This run uses the ASAP7 PDK with modified .lib files. The gates' delay, capacitance and power values were changed, so the results differ from those of the original ASAP7. The other PDK files (.lef, .gds, wire RC) are unchanged.

File: config.mk
export PLATFORM = asap7
export DESIGN_NAME = cdb_arbiter_flat
export DESIGN_NICKNAME = d
export VERILOG_FILES = /design/src/rtl/cdb_arbiter_if.sv /design/src/rtl/cdb_arbiter.sv /design/src/flat_wrapper.sv
export SDC_FILE = /design/constraint.sdc
export NUM_CORES = 1
export LEC_CHECK = 0
export ABC_AREA = 1
export BC_NLDM_LIB_FILES = /design/modified/asap7sc7p5t_AO_RVT_FF_nldm_211120.lib /design/modified/asap7sc7p5t_INVBUF_RVT_FF_nldm_220122.lib /design/modified/asap7sc7p5t_OA_RVT_FF_nldm_211120.lib /design/modified/asap7sc7p5t_SIMPLE_RVT_FF_nldm_211120.lib /design/modified/asap7sc7p5t_SEQ_RVT_FF_nldm_220123.lib
export BUFFER_PORTS_ARGS = -buffer_cell BUFx3_ASAP7_75t_R
export CORE_UTILIZATION = 41
export CORNER = BC
export DETAILED_ROUTE_END_ITERATION = 10
export GPL_ROUTABILITY_DRIVEN = 0
export PLACE_DENSITY = 0.81
export SYNTH_ARGS = -nofsm -noshare
export SYNTH_HDL_FRONTEND = slang
export SYNTH_SLANG_ARGS = --single-unit
File: constraint.sdc
# times in ps, capacitances in fF
create_clock -name clk -period 210 [get_ports clk]
set_clock_uncertainty 5 [all_clocks]
set_input_delay 21 -clock clk [delete_from_list [all_inputs] [get_ports clk]]
set_output_delay 21 -clock clk [all_outputs]
set_load 2 [all_outputs]
File: src/rtl/cdb_arbiter_if.sv
// CDB request/broadcast bundle between execution units (master side) and
// the round-robin CDB arbiter (slave side).
interface cdb_arbiter_if #(
   parameter int N_REQ      = 4,
   parameter int ROB_WIDTH  = 4,
   parameter int DATA_WIDTH = 32
);
   localparam int SW = (N_REQ > 1) ? $clog2(N_REQ) : 1;

   logic [N_REQ-1:0]                 req_valid;
   logic [N_REQ-1:0]                 req_ready;
   logic [N_REQ-1:0][ROB_WIDTH-1:0]  unit_tag;
   logic [N_REQ-1:0][DATA_WIDTH-1:0] unit_data;
   logic                             flush;
   logic                             cdb_valid;
   logic [ROB_WIDTH-1:0]             cdb_tag;
   logic [DATA_WIDTH-1:0]            cdb_data;
   logic [SW-1:0]                    cdb_src;

   modport master (
      output req_valid, unit_tag, unit_data, flush,
      input  req_ready, cdb_valid, cdb_tag, cdb_data, cdb_src
   );

   modport slave (
      input  req_valid, unit_tag, unit_data, flush,
      output req_ready, cdb_valid, cdb_tag, cdb_data, cdb_src
   );
endinterface

File: src/rtl/cdb_arbiter.sv
// Round-robin CDB arbiter: grants one requesting unit per cycle and
// broadcasts that unit's registered tag/data on the CDB the next cycle.
module cdb_arbiter #(
   parameter int N_REQ      = 4,
   parameter int ROB_WIDTH  = 4,
   parameter int DATA_WIDTH = 32
) (
   input  logic          clk,
   input  logic          reset,
   cdb_arbiter_if.slave  cdb
);
   localparam int PW = (N_REQ > 1) ? $clog2(N_REQ) : 1;
   localparam int IW = PW + 1;

   logic [PW-1:0]    ptr_q, ptr_d;
   logic [PW-1:0]    bcast_idx_q, bcast_idx_d;
   logic             bcast_valid_q, bcast_valid_d;
   logic [PW-1:0]    gnt_idx;
   logic             found;
   logic [IW-1:0]    cand;
   logic [N_REQ-1:0] grant;

   // Scan ptr, ptr+1, ... modulo N_REQ; the extra bit in cand keeps the
   // wrap correct when N_REQ is not a power of two.
   always_comb begin
      grant   = '0;
      gnt_idx = '0;
      found   = 1'b0;
      cand    = '0;
      for (int k = 0; k < N_REQ; k++) begin
         cand = IW'(ptr_q) + IW'(k);
         if (cand >= IW'(N_REQ)) cand = cand - IW'(N_REQ);
         if (!found && cdb.req_valid[cand[PW-1:0]]) begin
            found   = 1'b1;
            gnt_idx = cand[PW-1:0];
         end
      end
      if (cdb.flush || !reset) found = 1'b0;
      if (found) grant[gnt_idx] = 1'b1;
   end

   always_comb begin
      ptr_d         = ptr_q;
      bcast_idx_d   = bcast_idx_q;
      bcast_valid_d = found;
      if (found) begin
         ptr_d       = (gnt_idx == PW'(N_REQ - 1)) ? '0 : gnt_idx + 1'b1;
         bcast_idx_d = gnt_idx;
      end
   end

   always_ff @(posedge clk or negedge reset) begin
      if (!reset) begin
         ptr_q         <= '0;
         bcast_valid_q <= 1'b0;
         bcast_idx_q   <= '0;
      end else begin
         ptr_q         <= ptr_d;
         bcast_valid_q <= bcast_valid_d;
         bcast_idx_q   <= bcast_idx_d;
      end
   end

   // A flush in the broadcast cycle discards the already-dispatched result.
   assign cdb.req_ready = grant;
   assign cdb.cdb_valid = bcast_valid_q && !cdb.flush;
   assign cdb.cdb_tag   = cdb.unit_tag[bcast_idx_q];
   assign cdb.cdb_data  = cdb.unit_data[bcast_idx_q];
   assign cdb.cdb_src   = bcast_idx_q;

endmodule

File: src/flat_wrapper.sv
// flat-port wrapper written by rule: the top's interface ports become plain ports
module cdb_arbiter_flat 
#(
   parameter int N_REQ      = 4,
   parameter int ROB_WIDTH  = 4,
   parameter int DATA_WIDTH = 32
)
  (clk, reset, cdb_req_valid, cdb_unit_tag, cdb_unit_data, cdb_flush, cdb_req_ready, cdb_cdb_valid, cdb_cdb_tag, cdb_cdb_data, cdb_cdb_src);
  cdb_arbiter_if #(.N_REQ(N_REQ), .ROB_WIDTH(ROB_WIDTH), .DATA_WIDTH(DATA_WIDTH)) cdb_i ();
  input  logic clk;
  input  logic reset;
  input wire logic [$bits(cdb_i.req_valid)-1:0] cdb_req_valid;
  input wire logic [$bits(cdb_i.unit_tag)-1:0] cdb_unit_tag;
  input wire logic [$bits(cdb_i.unit_data)-1:0] cdb_unit_data;
  input wire logic [$bits(cdb_i.flush)-1:0] cdb_flush;
  output wire logic [$bits(cdb_i.req_ready)-1:0] cdb_req_ready;
  output wire logic [$bits(cdb_i.cdb_valid)-1:0] cdb_cdb_valid;
  output wire logic [$bits(cdb_i.cdb_tag)-1:0] cdb_cdb_tag;
  output wire logic [$bits(cdb_i.cdb_data)-1:0] cdb_cdb_data;
  output wire logic [$bits(cdb_i.cdb_src)-1:0] cdb_cdb_src;
  assign cdb_i.req_valid = cdb_req_valid;
  assign cdb_i.unit_tag = cdb_unit_tag;
  assign cdb_i.unit_data = cdb_unit_data;
  assign cdb_i.flush = cdb_flush;
  assign cdb_req_ready = cdb_i.req_ready;
  assign cdb_cdb_valid = cdb_i.cdb_valid;
  assign cdb_cdb_tag = cdb_i.cdb_tag;
  assign cdb_cdb_data = cdb_i.cdb_data;
  assign cdb_cdb_src = cdb_i.cdb_src;
  cdb_arbiter #(.N_REQ(N_REQ), .ROB_WIDTH(ROB_WIDTH), .DATA_WIDTH(DATA_WIDTH)) u_core (.clk(clk), .reset(reset), .cdb(cdb_i));
endmodule
File: asap7_excerpts/config.mk
# Some lines of asap7/config.mk
# The design's config.mk overrides what is set with ?=.
export DONT_USE_CELLS          = *x1p*_ASAP7* *xp*_ASAP7*
export DONT_USE_CELLS          += SDF* ICG*
export IO_PLACER_H             ?= M4
export IO_PLACER_V             ?= M5
export PLACE_DENSITY ?= 0.60
export MIN_ROUTING_LAYER       ?= M2
export MIN_CLK_ROUTING_LAYER   ?= M4
export MAX_ROUTING_LAYER       ?= M7
File: asap7_excerpts/tech.lef
# Some lines of asap7/lef/asap7_tech_1x_201209.lef
LAYER M2
  TYPE ROUTING ;
  DIRECTION HORIZONTAL ;
  WIDTH 0.018 ;
  PITCH 0.045 0.036 ;
END M2
LAYER M3
  TYPE ROUTING ;
  DIRECTION VERTICAL ;
  PITCH 0.036 ;
  WIDTH 0.018 ;
END M3
LAYER M4
  TYPE ROUTING ;
  DIRECTION HORIZONTAL ;
  PITCH 0.048 ;
  WIDTH 0.024 ;
END M4
LAYER M5
  TYPE ROUTING ;
  DIRECTION VERTICAL ;
  PITCH 0.048 ;
  WIDTH 0.024 ;
END M5
LAYER M6
  TYPE ROUTING ;
  DIRECTION HORIZONTAL ;
  PITCH 0.064 ;
  WIDTH 0.032 ;
END M6
LAYER M7
  TYPE ROUTING ;
  DIRECTION VERTICAL ;
  PITCH 0.064 ;
  WIDTH 0.032 ;
  TYPE ROUTING ;
  DIRECTION VERTICAL ;
END M7
# Some lines of asap7/lef/asap7sc7p5t_28_R_1x_220121a.lef
SITE asap7sc7p5t
  CLASS CORE ;
  SIZE 0.054 BY 0.270 ;
END asap7sc7p5t
File: asap7_excerpts/setRC.tcl
# Some lines of asap7/setRC.tcl
# kohm/um and fF/um, for estimates until the routed wires are extracted.
set_layer_rc -layer M2 -resistance 4.62311E-02 -capacitance 1.84542E-01
set_layer_rc -layer M3 -resistance 3.63251E-02 -capacitance 1.53955E-01
set_layer_rc -layer M4 -resistance 2.03083E-02 -capacitance 1.89434E-01
set_layer_rc -layer M5 -resistance 1.93005E-02 -capacitance 1.71593E-01
set_layer_rc -layer M6 -resistance 1.18619E-02 -capacitance 1.76146E-01
set_layer_rc -layer M7 -resistance 1.25311E-02 -capacitance 1.47030E-01
set_wire_rc -signal -resistance 3.23151E-02 -capacitance 1.73323E-01
set_wire_rc -clock -resistance 5.13971E-02 -capacitance 1.44549E-01
File: asap7_excerpts/modified/cells.lib
/* Modified .lib (not the original ASAP7 values) */
/* An excerpt, not the whole library; the values are the modified ones that the flow read. It holds,
   for a selection of cell families, the type with the most total area after synthesis of the first
   run. Some cells of the worst setup path after layout of the first run are included. Delay tables
   are given for some arcs of that path, cut to the rows and columns near its slews and loads. Where
   several tables fit an arc's edges, the slowest sets its delay; tables that set no delay on this
   path are left out. The other tables are samples, cut to their first index points. Units and
   nominal conditions, the same in each file, are given once. Other cells, attributes and tables are
   omitted. */
/* /design/modified/asap7sc7p5t_AO_RVT_FF_nldm_211120.lib (modified) */
library (asap7sc7p5t_AO_RVT_FF_nldm_211120) {
  delay_model : table_lookup;
  capacitive_load_unit (1,ff);
  leakage_power_unit : "1pW";
  time_unit : "1ps";
  voltage_unit : "1V";
  input_threshold_pct_fall : 50;
  input_threshold_pct_rise : 50;
  nom_voltage : 0.77;
  output_threshold_pct_fall : 50;
  output_threshold_pct_rise : 50;
  slew_lower_threshold_pct_fall : 10;
  slew_lower_threshold_pct_rise : 10;
  slew_upper_threshold_pct_fall : 90;
  slew_upper_threshold_pct_rise : 90;
  lu_table_template (delay_template_7x7_x1) {
    variable_1 : input_net_transition;
    variable_2 : total_output_net_capacitance;
  }
  power_lut_template (power_template_7x7_x1) {
    variable_1 : input_transition_time;
    variable_2 : total_output_net_capacitance;
  }
  cell (AO21x1_ASAP7_75t_R) {
    area : 0.08748;
    leakage_power () {
      value : 36.9068;
    }
    pin (Y) {
      direction : output;
      function : "(A1 * A2) + (B)";
      internal_power () {
        related_pin : "B";
        when : "(!A1 * !A2)";
        rise_power (power_template_7x7_x1) {
          index_1 ("5, 10");
          index_2 ("0.72, 1.44, 2.88");
          values ( \
            "0.134528, 0.140857, 0.146345", \
            "0.128069, 0.133276, 0.138957" \
          );
        }
      }
    }
    pin (A1) {
      direction : input;
      capacitance : 0.899012;
      rise_capacitance : 0.899012;
      fall_capacitance : 0.886816;
    }
    pin (A2) {
      direction : input;
      capacitance : 0.919551;
      rise_capacitance : 0.919551;
      fall_capacitance : 0.919301;
    }
    pin (B) {
      direction : input;
      capacitance : 0.919971;
      rise_capacitance : 0.908886;
      fall_capacitance : 0.919971;
    }
  }
  cell (AOI21x1_ASAP7_75t_R) {
    area : 0.11664;
    pin (Y) {
      direction : output;
      function : "(!A1 * !B) + (!A2 * !B)";
      timing () {
        related_pin : "A1";
        timing_sense : negative_unate;
        timing_type : combinational;
        cell_rise (delay_template_7x7_x1) {
          index_1 ("5, 10, 20");
          index_2 ("2.88, 5.76, 11.52");
          values ( \
            "9.06393, 14.3105, 24.6968", \
            "9.8658, 15.1428, 25.5696", \
            "11.4514, 16.7877, 27.2639" \
          );
        }
      }
    }
    pin (A1) {
      direction : input;
      capacitance : 1.7977;
      rise_capacitance : 1.77376;
      fall_capacitance : 1.7977;
    }
    pin (A2) {
      direction : input;
      capacitance : 1.58017;
      rise_capacitance : 1.57882;
      fall_capacitance : 1.58017;
    }
    pin (B) {
      direction : input;
      capacitance : 1.80035;
      rise_capacitance : 1.80035;
      fall_capacitance : 1.79674;
    }
  }
}
/* /design/modified/asap7sc7p5t_INVBUF_RVT_FF_nldm_220122.lib (modified) */
library (asap7sc7p5t_INVBUF_RVT_FF_nldm_211120) {
  lu_table_template (delay_template_7x7_x1) {
    variable_1 : input_net_transition;
    variable_2 : total_output_net_capacitance;
  }
  cell (BUFx2_ASAP7_75t_R) {
    area : 0.0729;
    leakage_power () {
      value : 39.1404;
    }
    pin (Y) {
      direction : output;
      function : "A";
    }
    pin (A) {
      direction : input;
      capacitance : 0.611665;
      rise_capacitance : 0.611665;
      fall_capacitance : 0.611308;
    }
  }
  cell (BUFx3_ASAP7_75t_R) {
    area : 0.08748;
    pin (Y) {
      direction : output;
      function : "A";
      timing () {
        related_pin : "A";
        timing_sense : positive_unate;
        timing_type : combinational;
        cell_fall (delay_template_7x7_x1) {
          index_1 ("10, 20, 40, 80");
          index_2 ("5.76, 11.52");
          values ( \
            "15.5749, 19.7026", \
            "18.2286, 22.3672", \
            "22.3846, 26.6047", \
            "28.2037, 32.5228" \
          );
        }
      }
    }
    pin (A) {
      direction : input;
      capacitance : 0.735124;
      rise_capacitance : 0.734968;
      fall_capacitance : 0.735124;
    }
  }
  cell (INVx1_ASAP7_75t_R) {
    area : 0.04374;
    leakage_power () {
      value : 21.5267;
    }
    pin (Y) {
      direction : output;
      function : "!A";
    }
    pin (A) {
      direction : input;
      capacitance : 0.69739;
      rise_capacitance : 0.697352;
      fall_capacitance : 0.69739;
    }
  }
  cell (INVx2_ASAP7_75t_R) {
    area : 0.05832;
    pin (Y) {
      direction : output;
      function : "!A";
      timing () {
        related_pin : "A";
        timing_sense : negative_unate;
        timing_type : combinational;
        cell_fall (delay_template_7x7_x1) {
          index_1 ("10, 20");
          index_2 ("1.44, 2.88, 5.76");
          values ( \
            "5.03001, 6.93023, 10.0409", \
            "6.32506, 8.86108, 12.7359" \
          );
        }
      }
    }
    pin (A) {
      direction : input;
      capacitance : 1.34686;
      rise_capacitance : 1.34588;
      fall_capacitance : 1.34686;
    }
  }
}
/* /design/modified/asap7sc7p5t_OA_RVT_FF_nldm_211120.lib (modified) */
library (asap7sc7p5t_OA_RVT_FF_nldm_211120) {
  lu_table_template (delay_template_7x7_x1) {
    variable_1 : input_net_transition;
    variable_2 : total_output_net_capacitance;
  }
  power_lut_template (power_template_7x7_x1) {
    variable_1 : input_transition_time;
    variable_2 : total_output_net_capacitance;
  }
  cell (OA22x2_ASAP7_75t_R) {
    area : 0.1458;
    leakage_power () {
      value : 62.9968;
    }
    pin (Y) {
      direction : output;
      function : "(A1 * B1) + (A1 * B2) + (A2 * B1) + (A2 * B2)";
      timing () {
        related_pin : "A1";
        timing_sense : positive_unate;
        timing_type : combinational;
        cell_rise (delay_template_7x7_x1) {
          index_1 ("5, 10");
          index_2 ("1.44, 2.88, 5.76");
          values ( \
            "21.1292, 24.3176, 29.8846", \
            "22.809, 26.033, 31.5528" \
          );
        }
      }
      internal_power () {
        related_pin : "B2";
        when : "(!A1 * A2 * !B1)";
        rise_power (power_template_7x7_x1) {
          index_1 ("5, 10, 20");
          index_2 ("1.44, 2.88, 5.76");
          values ( \
            "0.255251, 0.266455, 0.27963", \
            "0.248424, 0.259185, 0.2725", \
            "0.242461, 0.24786, 0.254332" \
          );
        }
      }
    }
    pin (A1) {
      direction : input;
      capacitance : 0.598598;
      rise_capacitance : 0.591106;
      fall_capacitance : 0.598598;
    }
    pin (A2) {
      direction : input;
      capacitance : 0.636599;
      rise_capacitance : 0.636302;
      fall_capacitance : 0.636599;
    }
    pin (B1) {
      direction : input;
      capacitance : 0.551939;
      rise_capacitance : 0.551939;
      fall_capacitance : 0.551601;
    }
    pin (B2) {
      direction : input;
      capacitance : 0.605842;
      rise_capacitance : 0.605842;
      fall_capacitance : 0.599389;
    }
  }
}
/* /design/modified/asap7sc7p5t_SIMPLE_RVT_FF_nldm_211120.lib (modified) */
library (asap7sc7p5t_SIMPLE_RVT_FF_nldm_250407) {
  lu_table_template (delay_template_7x7) {
    variable_1 : input_net_transition;
    variable_2 : total_output_net_capacitance;
  }
  power_lut_template (power_template_7x7) {
    variable_1 : input_transition_time;
    variable_2 : total_output_net_capacitance;
  }
  cell (AND2x2_ASAP7_75t_R) {
    area : 0.08748;
    cell_leakage_power : 79.5089;
    leakage_power () {
      value : 79.5089;
    }
    pin (Y) {
      direction : output;
      function : "(A * B)";
      timing () {
        related_pin : "A";
        timing_sense : positive_unate;
        timing_type : combinational;
        cell_fall (delay_template_7x7) {
          index_1 ("10, 20");
          index_2 ("1.44, 2.88, 5.76");
          values ( \
            "11.5429, 13.1223, 15.8101", \
            "13.871, 15.4512, 18.1419" \
          );
        }
      }
      internal_power () {
        related_pin : "B";
        rise_power (power_template_7x7) {
          index_1 ("5, 10, 20");
          index_2 ("1.44, 2.88, 5.76");
          values ( \
            "0.473529, 0.489342, 0.504562", \
            "0.466368, 0.48019, 0.49695", \
            "0.457357, 0.465907, 0.483859" \
          );
        }
      }
    }
    pin (A) {
      direction : input;
      capacitance : 0.531595;
      rise_capacitance : 0.531595;
      fall_capacitance : 0.520982;
    }
    pin (B) {
      direction : input;
      capacitance : 0.54239;
      rise_capacitance : 0.541571;
      fall_capacitance : 0.54239;
    }
  }
  cell (NOR2x1_ASAP7_75t_R) {
    area : 0.08748;
    cell_leakage_power : 35.7809;
    leakage_power () {
      value : 35.7809;
    }
    pin (Y) {
      direction : output;
      function : "(!A * !B)";
    }
    pin (A) {
      direction : input;
      capacitance : 1.04586;
      rise_capacitance : 1.01064;
      fall_capacitance : 1.04586;
    }
    pin (B) {
      direction : input;
      capacitance : 1.06002;
      rise_capacitance : 1.06002;
      fall_capacitance : 1.05814;
    }
  }
  cell (NOR2x2_ASAP7_75t_R) {
    area : 0.1458;
    pin (Y) {
      direction : output;
      function : "(!A * !B)";
      timing () {
        related_pin : "B";
        timing_sense : negative_unate;
        timing_type : combinational;
        cell_rise (delay_template_7x7) {
          index_1 ("5, 10");
          index_2 ("1.44, 2.88, 5.76");
          values ( \
            "5.90746, 7.82742, 11.5212", \
            "7.25594, 9.29212, 13.002" \
          );
        }
      }
    }
    pin (A) {
      direction : input;
      capacitance : 2.02398;
      rise_capacitance : 1.95723;
      fall_capacitance : 2.02398;
    }
    pin (B) {
      direction : input;
      capacitance : 2.13752;
      rise_capacitance : 2.13752;
      fall_capacitance : 2.13347;
    }
  }
  cell (TIEHIx1_ASAP7_75t_R) {
    area : 0.04374;
    cell_leakage_power : 0.709174;
    leakage_power () {
      value : 0.709174;
    }
    pin (H) {
      direction : output;
      function : "1";
    }
  }
  cell (XOR2x1_ASAP7_75t_R) {
    area : 0.17496;
    cell_leakage_power : 134.991;
    leakage_power () {
      value : 134.991;
    }
    pin (Y) {
      direction : output;
      function : "(A * !B) + (!A * B)";
      timing () {
        related_pin : "A";
        timing_sense : positive_unate;
        timing_type : combinational;
        when : "!B";
        cell_fall (delay_template_7x7) {
          index_1 ("10, 20");
          index_2 ("2.88, 5.76");
          values ( \
            "17.0662, 20.3356", \
            "18.863, 22.1424" \
          );
        }
      }
    }
    pin (A) {
      direction : input;
      capacitance : 1.83649;
      rise_capacitance : 1.83649;
      fall_capacitance : 1.82272;
    }
    pin (B) {
      direction : input;
      capacitance : 1.83267;
      rise_capacitance : 1.83267;
      fall_capacitance : 1.76636;
    }
  }
}
/* /design/modified/asap7sc7p5t_SEQ_RVT_FF_nldm_220123.lib (modified) */
library (asap7sc7p5t_SEQ_RVT_FF_nldm_220123) {
  lu_table_template (delay_template_7x7) {
    variable_1 : input_net_transition;
    variable_2 : total_output_net_capacitance;
  }
  cell (DFFASRHQNx1_ASAP7_75t_R) {
    area : 0.37908;
    leakage_power () {
      value : 89.6154;
    }
    pin (QN) {
      direction : output;
      function : "IQN";
      timing () {
        related_pin : "CLK";
        timing_sense : non_unate;
        timing_type : rising_edge;
        cell_fall (delay_template_7x7) {
          index_1 ("5, 10");
          index_2 ("1.44, 2.88, 5.76");
          values ( \
            "48.1244, 55.6404, 67.104", \
            "49.9537, 57.4705, 68.9306" \
          );
        }
      }
    }
    pin (CLK) {
      direction : input;
      capacitance : 0.618877;
      rise_capacitance : 0.618877;
      fall_capacitance : 0.618638;
    }
    pin (D) {
      direction : input;
      capacitance : 0.766818;
      rise_capacitance : 0.766818;
      fall_capacitance : 0.763229;
    }
    pin (RESETN) {
      direction : input;
      capacitance : 0.987578;
      rise_capacitance : 0.987578;
      fall_capacitance : 0.984373;
    }
    pin (SETN) {
      direction : input;
      capacitance : 1.43229;
      rise_capacitance : 1.4294;
      fall_capacitance : 1.43229;
    }
    ff (IQN,IQNN) {
      clear : "!SETN";
      clocked_on : "CLK";
      next_state : "!D";
      preset : "!RESETN";
    }
  }
}
Results with the modified .lib:
**Word level (Yosys, flattened, before mapping)**

Cells that the tools add are included.

- Magnitude comparators: 11
- Multiplexer cells: 29
- Reduce and logical (&&, ||, !) cells: 11
- Add/subtract/negate cells: 8
- Equality and inequality tests: 1

Operators by type and width:

| cell | number |
|---|---|
| binary-select mux 32 bit (select 2 bit) | 1 |
| 2-to-1 mux 32 bit | 1 |
| < comparator 2 x 3 -> 1 bit, second input constant | 6 |
| 2-to-1 mux 2 bit | 9 |
| 2-to-1 mux 1 bit | 10 |
| greater-or-equal comparator 3 bit, second input constant | 3 |
| binary-select mux 1 bit (select 2 bit) | 4 |
| binary-select mux 4 bit (select 2 bit) | 1 |
| 2-to-1 mux 4 bit | 2 |
| subtractor 2 x 1 -> 2 bit, second input constant | 4 |
| adder 2 x 2 -> 3 bit, second input constant | 2 |
| logical AND 1 bit | 5 |
| zero test 1 bit | 5 |
| adder 2 x 1 -> 3 bit, second input constant | 1 |
| greater-or-equal comparator 2 x 3 -> 1 bit, second input constant | 1 |
| adder 2 x 1 -> 2 bit, second input constant | 1 |
| demux 1 bit (select 2 bit) | 1 |
| == test 2 bit, second input constant | 1 |
| greater-or-equal comparator 2 x 1 -> 1 bit, second input constant | 1 |
| logical OR 1 bit | 1 |

- Register bits after elaboration: 5
- Word-level logic and storage cells: 63
- Input bits: 151
- Output and inout bits: 43

**Logic depth before layout (Yosys ltp)**

Gate-level depths: netlist of the first run.

- Depth after elaboration: 19
- Gate-level depth with buffers: 11
- Gate-level depth less buffers: 10

**Worst setup path after synthesis of the first run**

No wires, ideal clock.

- Path type: reg2out
- Start point: register u_core.ptr_q[0]
- End point: output cdb_req_ready[1]
- Arrival: 179.2 ps
- Required time: 184.0 ps
- Path buffers: 2
- Stages on the path, launching flop included: 12
- Path slack: 4.8 ps
- Cells stage by stage: DFFASRHQNx1 -> BUFx12f -> NOR2x2 -> AO21x1 -> AND2x2 -> AND2x2 -> INVx1 -> AND3x1 -> BUFx6f -> INVx4 -> NOR2x2 -> AND2x2

- Elaborated cells between the ends (all ways): 44
- Those cells by class: add/sub: 7; order compare: 6; mux: 24; reduce/logical: 7

RTL lines:

| what | RTL line | source |
|---|---|---|
| start, declared | cdb_arbiter.sv:15 | `logic [PW-1:0] ptr_q, ptr_d;` |
| start signal, assigned | cdb_arbiter.sv:58 | `ptr_q <= ptr_d;` |
| parallel branches: the longest is 13 deep, another holds adder 2 x 1 -> 3 bit | - |  |
| 2-to-1 mux 1 bit * | cdb_arbiter.sv:33 | `if (!found && cdb.req_valid[cand[PW-1:0]]) begin` |
| 2-to-1 mux 1 bit * | cdb_arbiter.sv:38 | `if (cdb.flush \|\| !reset) found = 1'b0;` |
| via u_core.bcast_valid_d | cdb_arbiter.sv:17 | `logic bcast_valid_q, bcast_valid_d;` |
| 2-to-1 mux 4 bit * | cdb_arbiter.sv:39 | `if (found) grant[gnt_idx] = 1'b1;` |
| end, declared | flat_wrapper.sv:16 | `output wire logic [$bits(cdb_i.req_ready)-1:0] cdb_req_ready;` |

Mark *: on every way through the listed nets, which the timed path passes. The select of a mux whose other input is x is not followed.

**Worst setup path in the final report of the first run**

- Start point: register u_core.ptr_q[0]
- End point: output cdb_req_ready[1]

- Word-level cells in the longest chain between the ends: 19
- Elaborated cells between the ends (all ways): 44
- Those cells by class: add/sub: 7; order compare: 6; mux: 24; reduce/logical: 7

Ends and longest elaborated chain:

| what | RTL line |
|---|---|
| parallel branches: the longest is 18 deep, another holds adder 2 x 1 -> 3 bit | - |
| 2-to-1 mux 4 bit * | cdb_arbiter.sv:39 |

Mark *: on every way between the ends. The select of a mux whose other input is x is not followed.

**The excerpt's cells in the synthesized netlist of the first run**

Cells by type:

| cell type | number | area (µm²) |
|---|---|---|
| AND2x2 | 86 | 7.523 |
| AO21x1 | 77 | 6.736 |
| OA22x2 | 36 | 5.249 |
| DFFASRHQNx1 | 5 | 1.895 |
| BUFx2 | 24 | 1.750 |
| NOR2x1 | 10 | 0.875 |
| NOR2x2 | 6 | 0.875 |
| INVx1 | 17 | 0.744 |
| XOR2x1 | 2 | 0.350 |
| AOI21x1 | 2 | 0.233 |
| INVx2 | 3 | 0.175 |
| TIEHIx1 | 1 | 0.044 |
| types not in the excerpt (13) | 19 | 2.362 |
| all cells | 288 | 28.810 |

**Cell delays on the worst setup path of the routed design of the first run**

Extracted parasitics: loads include the wires, and delays are computed at the effective capacitance, not at the whole load.

- Path type: reg2out
- Clock arrival at the launching flip-flop: 23.0 ps

Arc by arc:

| cell type | timing arc | edges | wire delay to the input (ps) | slew at the input (ps) | load (fF) | arc delay (ps) | output arrival (ps) |
|---|---|---|---|---|---|---|---|
| DFFASRHQNx1 | CLK->QN | rise->fall | 0.0 | 8.5 | 2.38 | 54.2 | 77.2 |
| BUFx3 | A->Y | fall->fall | 0.2 | 29.3 | 8.54 | 21.8 | 99.2 |
| XOR2x1 | A->Y | fall->fall | 0.3 | 16.3 | 3.07 | 18.3 | 117.8 |
| AND3x4 | A->Y | fall->fall | 0.2 | 16.5 | 3.89 | 15.0 | 133.1 |
| NOR2x2 | B->Y | fall->rise | 0.3 | 7.4 | 2.11 | 7.4 | 140.9 |
| INVx2 | A->Y | rise->fall | 0.1 | 10.2 | 0.96 | 4.4 | 145.4 |
| AO21x2 | A1->Y | fall->fall | 0.1 | 4.7 | 1.89 | 12.8 | 158.3 |
| AOI21x1 | A1->Y | fall->rise | 0.1 | 6.7 | 5.07 | 13.0 | 171.4 |
| NOR2x2 | A->Y | rise->fall | 0.8 | 25.1 | 2.20 | 12.4 | 184.5 |
| AND2x2 | A->Y | fall->fall | 0.2 | 13.3 | 1.57 | 12.4 | 197.1 |
| BUFx6f | A->Y | fall->fall | 0.1 | 5.4 | 2.19 | 9.8 | 207.0 |

- Arrival: 207.2 ps
- Required time: 184.0 ps
- Path slack: -23.2 ps

Results with the modified .lib:
==> metrics.md, run 1 <==
| Metric | Value |
|---|---|
| Crit Path Max Fanout | `6` |
| Worst-path cell chain | `BUFx3, XOR2x1, AND3x4, NOR2x2, INVx2, AO21x2, AOI21x1, NOR2x2, AND2x2, BUFx6f` |
| Global-route usage over all layers | `between 10% and 20%` |
| Final core occ | `72.8%` |
| Min Tclk post-route | `233 ps` |
| Worst IR Drop VDD | `9710 uV` |
| Via count | `3,581` |
| First-pass GRT wire length | `1640 um` |
| Crit path DAT | `roughly 210 ps` |
| CTS tree | `done` |
| Synth Register Bits | `5` |
| Grt ovf | `0` |
| Die area | `between 100 and 150 sq um` |
| Area occupied by multi-input gates | `23.8 sq um` |
| Final worst setup slack | `-23.2 ps` |
| Pin count of the biggest net entering global routing | `65` |
| Final wirelength | `1100 um` |
| Internal Power | `1.33 mW` |
| Clk sinks | `5` |
| CP startpoint kind | `register` |
| Pleak | `19.4 nW` |
| Gate power share | `94.4%` |
| Mapped Cells | `approximately 290` |
| Netlist Area Pre-Place | `about 29 sq um` |
| Rows | `30` |
| Synth-to-layout area growth | `70.2%` |
| Share of cells above drive strength 1 | `~75%` |
| Slew Viols, Final | `0` |
| Critical Path Slowest Stage Cell | `DFFASRHQNx1` |
| DPL Wire Length | `867 um` |
| Status | `finished, violations left` |
| Worst stage delay on the critical path | `~54 ps` |
| Max Fclk | `between 4000 and 5000 MHz` |
| Vias in the first global route | `between 3,000 and 4,000` |
| Slew @ Worst Pin | `about 75 ps` |
| CTS Root Cell | `BUFx2` |
| Most used cell, CP | `NOR2x2` |
| Top-area cell type share of the netlist area | `roughly a quarter` |
| Setup TNS | `-83.3 ps` |
| Post-synthesis sequential area ratio | `under 10%` |
| Filler cells | `roughly 370` |
| Die H | `about 10 um` |
| Via density | `~6.5` |
| Sequential fraction of design power | `3.1%` |
| Largest cells by area after synthesis | `AND2x2, AO21x1, OA22x2` |
| Cell count after placement | `about 530` |
| Slew HR | `76.5%` |
| Crit end category | `output port` |
| Total area of sequential cells | `1.90 sq um` |
| DRT iter0 DRCs | `78` |
| Dpl cell area | `approximately 47 sq um` |
| Remaining DRCs | `0` |
| # IOs | `194` |
| RSZ-0062 raised after global routing | `true` |
| TritonCTS Buffers | `3` |
| CP Class | `reg2out` |
| Clock-pin slew on the worst setup and hold paths | `~8.5 ps` |
| Clk buf depth | `2` |
| Overall Power | `between 2 and 2.5 mW` |
| Remaining antenna violation count | `0` |
| Starting Density | `around 43%` |
| YS warnings | `1` |
| Area leader, netlist | `AND2x2` |
| Clock share of power | `2.5%` |
| Violated checks | `negative setup slack` |
| # port buffers | `approximately 190` |
| Ratio of final minimum period to clock period | `111%` |
| Final Hold Viols | `0` |
| Worst Hold Class | `in2async` |
| Worst Hold Slack | `between 2 and 3 ps` |
| Dpl ws | `around 2.6 ps` |
| Pwr Density | `between 40,000 and 50,000 nW/um^2` |
| H-Tree Depth | `1` |
| Design Area, Final | `between 40 and 50 sq um` |
| Max cap viols | `0` |
| WL/cell | `2.00 um` |
| Final Non-Filler Cells | `550` |
| Sw power | `894 uW` |
| Clock latency on the worst-skew pair | `about 23 ps` |
| Post-synthesis cell type count | `25` |
| Fin nets | `between 600 and 700` |
| Overall die width | `just over 10 um` |
| # setup viols final | `5` |
| Drt first pass iters | `4` |
| # diodes | `0` |
| Data required time of the critical path | `184 ps` |
| Syn_area_per_cell | `approximately 0.10 sq um` |
| Sw Share | `around two fifths` |
| Core ar. | `67.4 sq um` |
==> final timing paths <==
check,slack [ps],end,startpoint,depth (start not counted)
max,-23,cdb_req_ready[1],u_core.ptr_q[0]$_DFFE_PN0P_,10
min,3,u_core.cdb.cdb_src[0]$_DFFE_PN0P_,reset,3
max reg2reg,-0.6,u_core.ptr_q[0]$_DFFE_PN0P_,u_core.ptr_q[0]$_DFFE_PN0P_,11
min reg2reg,63,u_core.ptr_q[1]$_DFFE_PN0P_,u_core.ptr_q[1]$_DFFE_PN0P_,3
max in group asynchronous,185,u_core.ptr_q[1]$_DFFE_PN0P_,reset,3
min in group clk,19,u_core.bcast_valid_q$_DFF_PN0_,cdb_flush,4
==> worst max-delay path: cells and delay by family, from the launching register on <==
kind	cells	cell delay, ps
buffers and inverters	3	36
AND/OR/NAND/NOR	4	47
XOR/XNOR	1	18
flip-flops	1	54
AO/OA/AOI/OAI	2	26
==> kinds of logic after synthesis <==
kind of cell    Yosys count  share of synthesized area (%)
simple gates            109                           34.7
flops                     5                           6.58
compound gates          122                           45.5
buf+inv                  48                           11.2
other cells               1                          0.152
xor+xnor                  3                           1.82
==> timing repair <==
action | in CTS | in global routing
gates resized for setup | 9 | 10
setup endpoints to repair | 4 | 26
pin swaps | 6 | 7
setup buffers | 5 | 5
hold endpoints to repair | 5 | 0
gates cloned | 1 | 2
hold buffers | 2 | 0
==> placed cells by master, fill, tap and decap left out, drive strengths merged, types with 3 or more instances in the layout <==
cell and n:
INV 22, DFFASRHQN 5, NOR2 16, AND2 87, TIEHI 5, AND3 4
OA22 36, OAI21 3, BUF 224, AO21 80
==> final cells by class <==
type / count / share of cell area [%]
Sequential cell: 5 / 3.87
Tap cell: 60 / 3.57
Inverter: 22 / 2.29
Tie cell: 5 / 0.446
Timing Repair Buffer: 220 / 40.6
Multi-Input combinational cell: 234 / 48.6
Clock buffer: 4 / 0.654
==> metal layers <==
| metal | wire length (um) | up-vias | track usage, % |
|---|---|---|---|
| M2 | 396 | 1775 | 26.9 |
| M5 | 74 | 0 | 3.75 |
| M1 | - | 1375 | - |
| M4 | 167 | 85 | 5.17 |
| M7 | 0 | - | 0 |
| M3 | 460 | 346 | 21.1 |
| M6 | 0 | 0 | 0 |
==> synthesized netlist by cell type <==
| cell type | number |
|---|---|
| AND3x1 | 3 |
| INVx4 | 1 |
| AOI21x1 | 2 |
| NOR2x1 | 10 |
| INVx3 | 1 |
| NOR2x2 | 6 |
| BUFx6f | 1 |
| XNOR2x1 | 1 |
| BUFx12f | 1 |
| DFFASRHQNx1 | 5 |
| AND3x2 | 1 |
| BUFx2 | 24 |
| TIEHIx1 | 1 |
| OA22x2 | 36 |
| AND4x2 | 1 |
| OAI21x1 | 3 |
| AO31x2 | 1 |
| AND4x1 | 1 |
| AO21x2 | 3 |
| AND2x4 | 1 |
| AO21x1 | 77 |
| AND2x2 | 86 |
| INVx1 | 17 |
| INVx2 | 3 |
| XOR2x1 | 2 |
==> power by group through the flow <==
stage | Clock, mW | Combinational, mW | Sequential [mW]
final | 0.0558 | 2.10 | 0.0679
after detailed placement | 0 | 1.97 | 0.0656
after global routing | 0.0576 | 2.16 | 0.0687
after floorplan | 0 | 1.41 | 0.0660
after CTS | 0.0557 | 2.06 | 0.0664
after global placement | 0 | 1.95 | 0.0654
==> state kept, by name, summed over array words and instances, names as in the netlist <==
name,cells
u_core.bcast_valid_q,1
u_core.ptr_q,2
u_core.cdb.cdb_src,2
(Power assumes the default switching activity.)
==> run 2: changes to the inputs <==
BUFFER_PORTS_ARGS = -buffer_cell BUFx2_ASAP7_75t_R   (was -buffer_cell BUFx3_ASAP7_75t_R)
CORE_ASPECT_RATIO = 0.6   (was default)
REMOVE_ABC_BUFFERS = 1   (was default)
Results with the modified .lib:
==> run 2 against run 1 <==
- the run still ends with negative setup slack unresolved
- count of clock-buffer cells in the layout is 1 lower
- power is 1.0% lower
- first-iteration DRC count up 3.8%
- via count down 3.0%
- global-route usage down 0.46 points
- final cell count fell by 2.5%
- setup slack worse by 9.5 ps
- routed wire length down 3.5%
- non-clock buffer count is the same
- largest cell class unchanged
- highest routed layer unchanged
==> metrics.md, run 2 (synthesized netlist as in run 1, its figures left out) <==
| Metric | Value |
|---|---|
| Status | `finished, violations left` |
| Violated checks | `negative setup slack` |
| Synth-to-layout area growth | `62.5%` |
| Max Fclk | `slightly above 4000 MHz` |
| Max cap viols | `0` |
| Clk buf depth | `2` |
| Remaining DRCs | `0` |
| First-pass GRT wire length | `around 1600 um` |
| CTS Root Cell | `BUFx4` |
| Final Non-Filler Cells | `~540` |
| Slew HR | `74.1%` |
| Via count | `roughly 3,500` |
| Critical Path Slowest Stage Cell | `DFFASRHQNx1` |
| # port buffers | `193` |
| Slew @ Worst Pin | `approximately 83 ps` |
| Data required time of the critical path | `roughly 180 ps` |
| Core ar. | `around 67 sq um` |
| Reg2reg start | `u_core.ptr_q[0]$_DFFE_PN0P_` |
| Vias in the first global route | `3,390` |
| CP startpoint kind | `register` |
| Design Area, Final | `46.8 sq um` |
| WL/cell | `1.98 um` |
| Remaining antenna violation count | `0` |
| Min Tclk post-route | `243 ps` |
| # IOs | `about 190` |
| Fin nets | `between 600 and 700` |
| Crit path DAT | `217 ps` |
| RSZ-0062 raised after global routing | `true` |
| Share of cells above drive strength 1 | `75.5%` |
| # diodes | `0` |
| Rows | `23` |
| Flop2flop setup slack | `-6 ps` |
| Worst Hold Class | `in2async` |
| Pwr Density | `between 40,000 and 50,000 nW/um^2` |
| Clock latency on the worst-skew pair | `around 29 ps` |
| DRT iter0 DRCs | `just over 80` |
| Crit Path Max Fanout | `5` |
| Global-route usage over all layers | `roughly 11%` |
| Cell count after placement | `516` |
| Total area of sequential cells | `approximately 1.9 sq um` |
| Die H | `around 8.5 um` |
| Die area | `around 110 sq um` |
| Clock-pin slew on the worst setup and hold paths | `approximately 8.3 ps` |
| Pleak | `18.2 nW` |
| RR Endpoint | `u_core.ptr_q[0]$_DFFE_PN0P_` |
| Drt first pass iters | `2` |
| Starting Density | `43.2%` |
| CP Class | `reg2out` |
| Grt ovf | `0` |
| Ratio of final minimum period to clock period | `116%` |
| DPL Wire Length | `about 840 um` |
| Most frequent cells in the layout | `BUFx2, AND2x2, AO21x1` |
| Final Hold Viols | `0` |
| TritonCTS Buffers | `3` |
| Final wirelength | `between 1000 and 1500 um` |
| Pin count of the biggest net entering global routing | `46` |
| Filler cells | `386` |
| Final core occ | `between 70% and 80%` |
| Reg2reg path depth | `11` |
| CTS tree | `done` |
| Via density | `~6.5` |
| Overall die width | `around 13 um` |
| Area occupied by multi-input gates | `roughly 24 sq um` |
| H-Tree Depth | `1` |
| Slew Viols, Final | `0` |
| Most used cell, CP | `AND2x2` |
| Clk sinks | `5` |
| # setup viols final | `7` |
| Worst IR Drop VDD | `25,800 uV` |
| Most common cell after layout, fill and taps aside | `BUFx2` |
| Final worst setup slack | `-32.8 ps` |
| Crit end category | `output port` |
| Dpl cell area | `43.7 sq um` |
| Worst-path cell chain | `BUFx3, XOR2x1, AND3x4, NOR2x2, AND4x2, AOI21x1, AND2x2, AND2x2, BUFx6f` |
| Worst stage delay on the critical path | `about 55 ps` |
-- run 2: how the worst max path moves through the flow --
stage                                      startpoint                to  slack (ps)
floorplan           u_core.cdb.cdb_src[0]$_DFFE_PN0P_   cdb_cdb_data[0]        -338
global placement          u_core.ptr_q[0]$_DFFE_PN0P_  cdb_req_ready[2]           4
detailed placement        u_core.ptr_q[0]$_DFFE_PN0P_  cdb_req_ready[3]          -1
CTS                       u_core.ptr_q[0]$_DFFE_PN0P_  cdb_req_ready[3]         -28
global route              u_core.ptr_q[0]$_DFFE_PN0P_  cdb_req_ready[2]         -36
finish                    u_core.ptr_q[0]$_DFFE_PN0P_  cdb_req_ready[2]         -33
-- run 2: where the power goes --
part	switching, mW	total, mW	internal (mW)
logic	0.878	2.07	1.19
registers	0.00917	0.0641	0.0549
clock network	0.0206	0.0681	0.0475
-- run 2: layout make-up --
cell class | instances | share of cell area, %
timing repair buffer | 220 | 38.2
inverter | 22 | 2.49
clock inverter | 1 | 0.156
sequential | 5 | 4.05
tie | 5 | 0.467
multi-input combinational | 234 | 51.1
tap | 46 | 2.87
clock buffer | 3 | 0.654
-- run 2: repair_timing --
item / CTS / global route
hold endpoints to repair: 5 / 0
gates resized for setup: 13 / 19
pin swaps: 9 / 20
cloned: 2 / 1
hold buffers: 3 / 0
endpoints found under the setup margin: 12 / 23
setup buffers: 5 / 6
-- run 2: metrics by stage --
step | setup slack [ps] | hold WS (ps) | setup TNS [ps] | power (mW)
floorplan | -338 | -4.12 | -13034 | 1.31
global placement | 3.69 | 14.8 | 0 | 1.91
detailed placement | -1.17 | 15.3 | -1.89 | 1.92
CTS | -28.4 | 6.76 | -105 | 2.10
global route | -36.0 | 8.89 | -153 | 2.26
finish | -32.8 | 7.85 | -130 | 2.20
-- run 2: worst max-delay path, delay by kind of cell (launching register included) --
kind | cells | cell delay (ps)
AO/OA/AOI/OAI | 1 | 10
AND/OR/NAND/NOR | 5 | 68
buffers and inverters | 2 | 32
XOR/XNOR | 1 | 19
flip-flops | 1 | 55
-- run 2: layer usage --
layer	up-vias	wire length, um	track usage (%)
M3	319	424	20.3
M1	1376	-	-
M7	-	0	0
M5	0	122	6.03
M2	1670	334	21.7
M6	0	0	0
M4	108	179	7.24
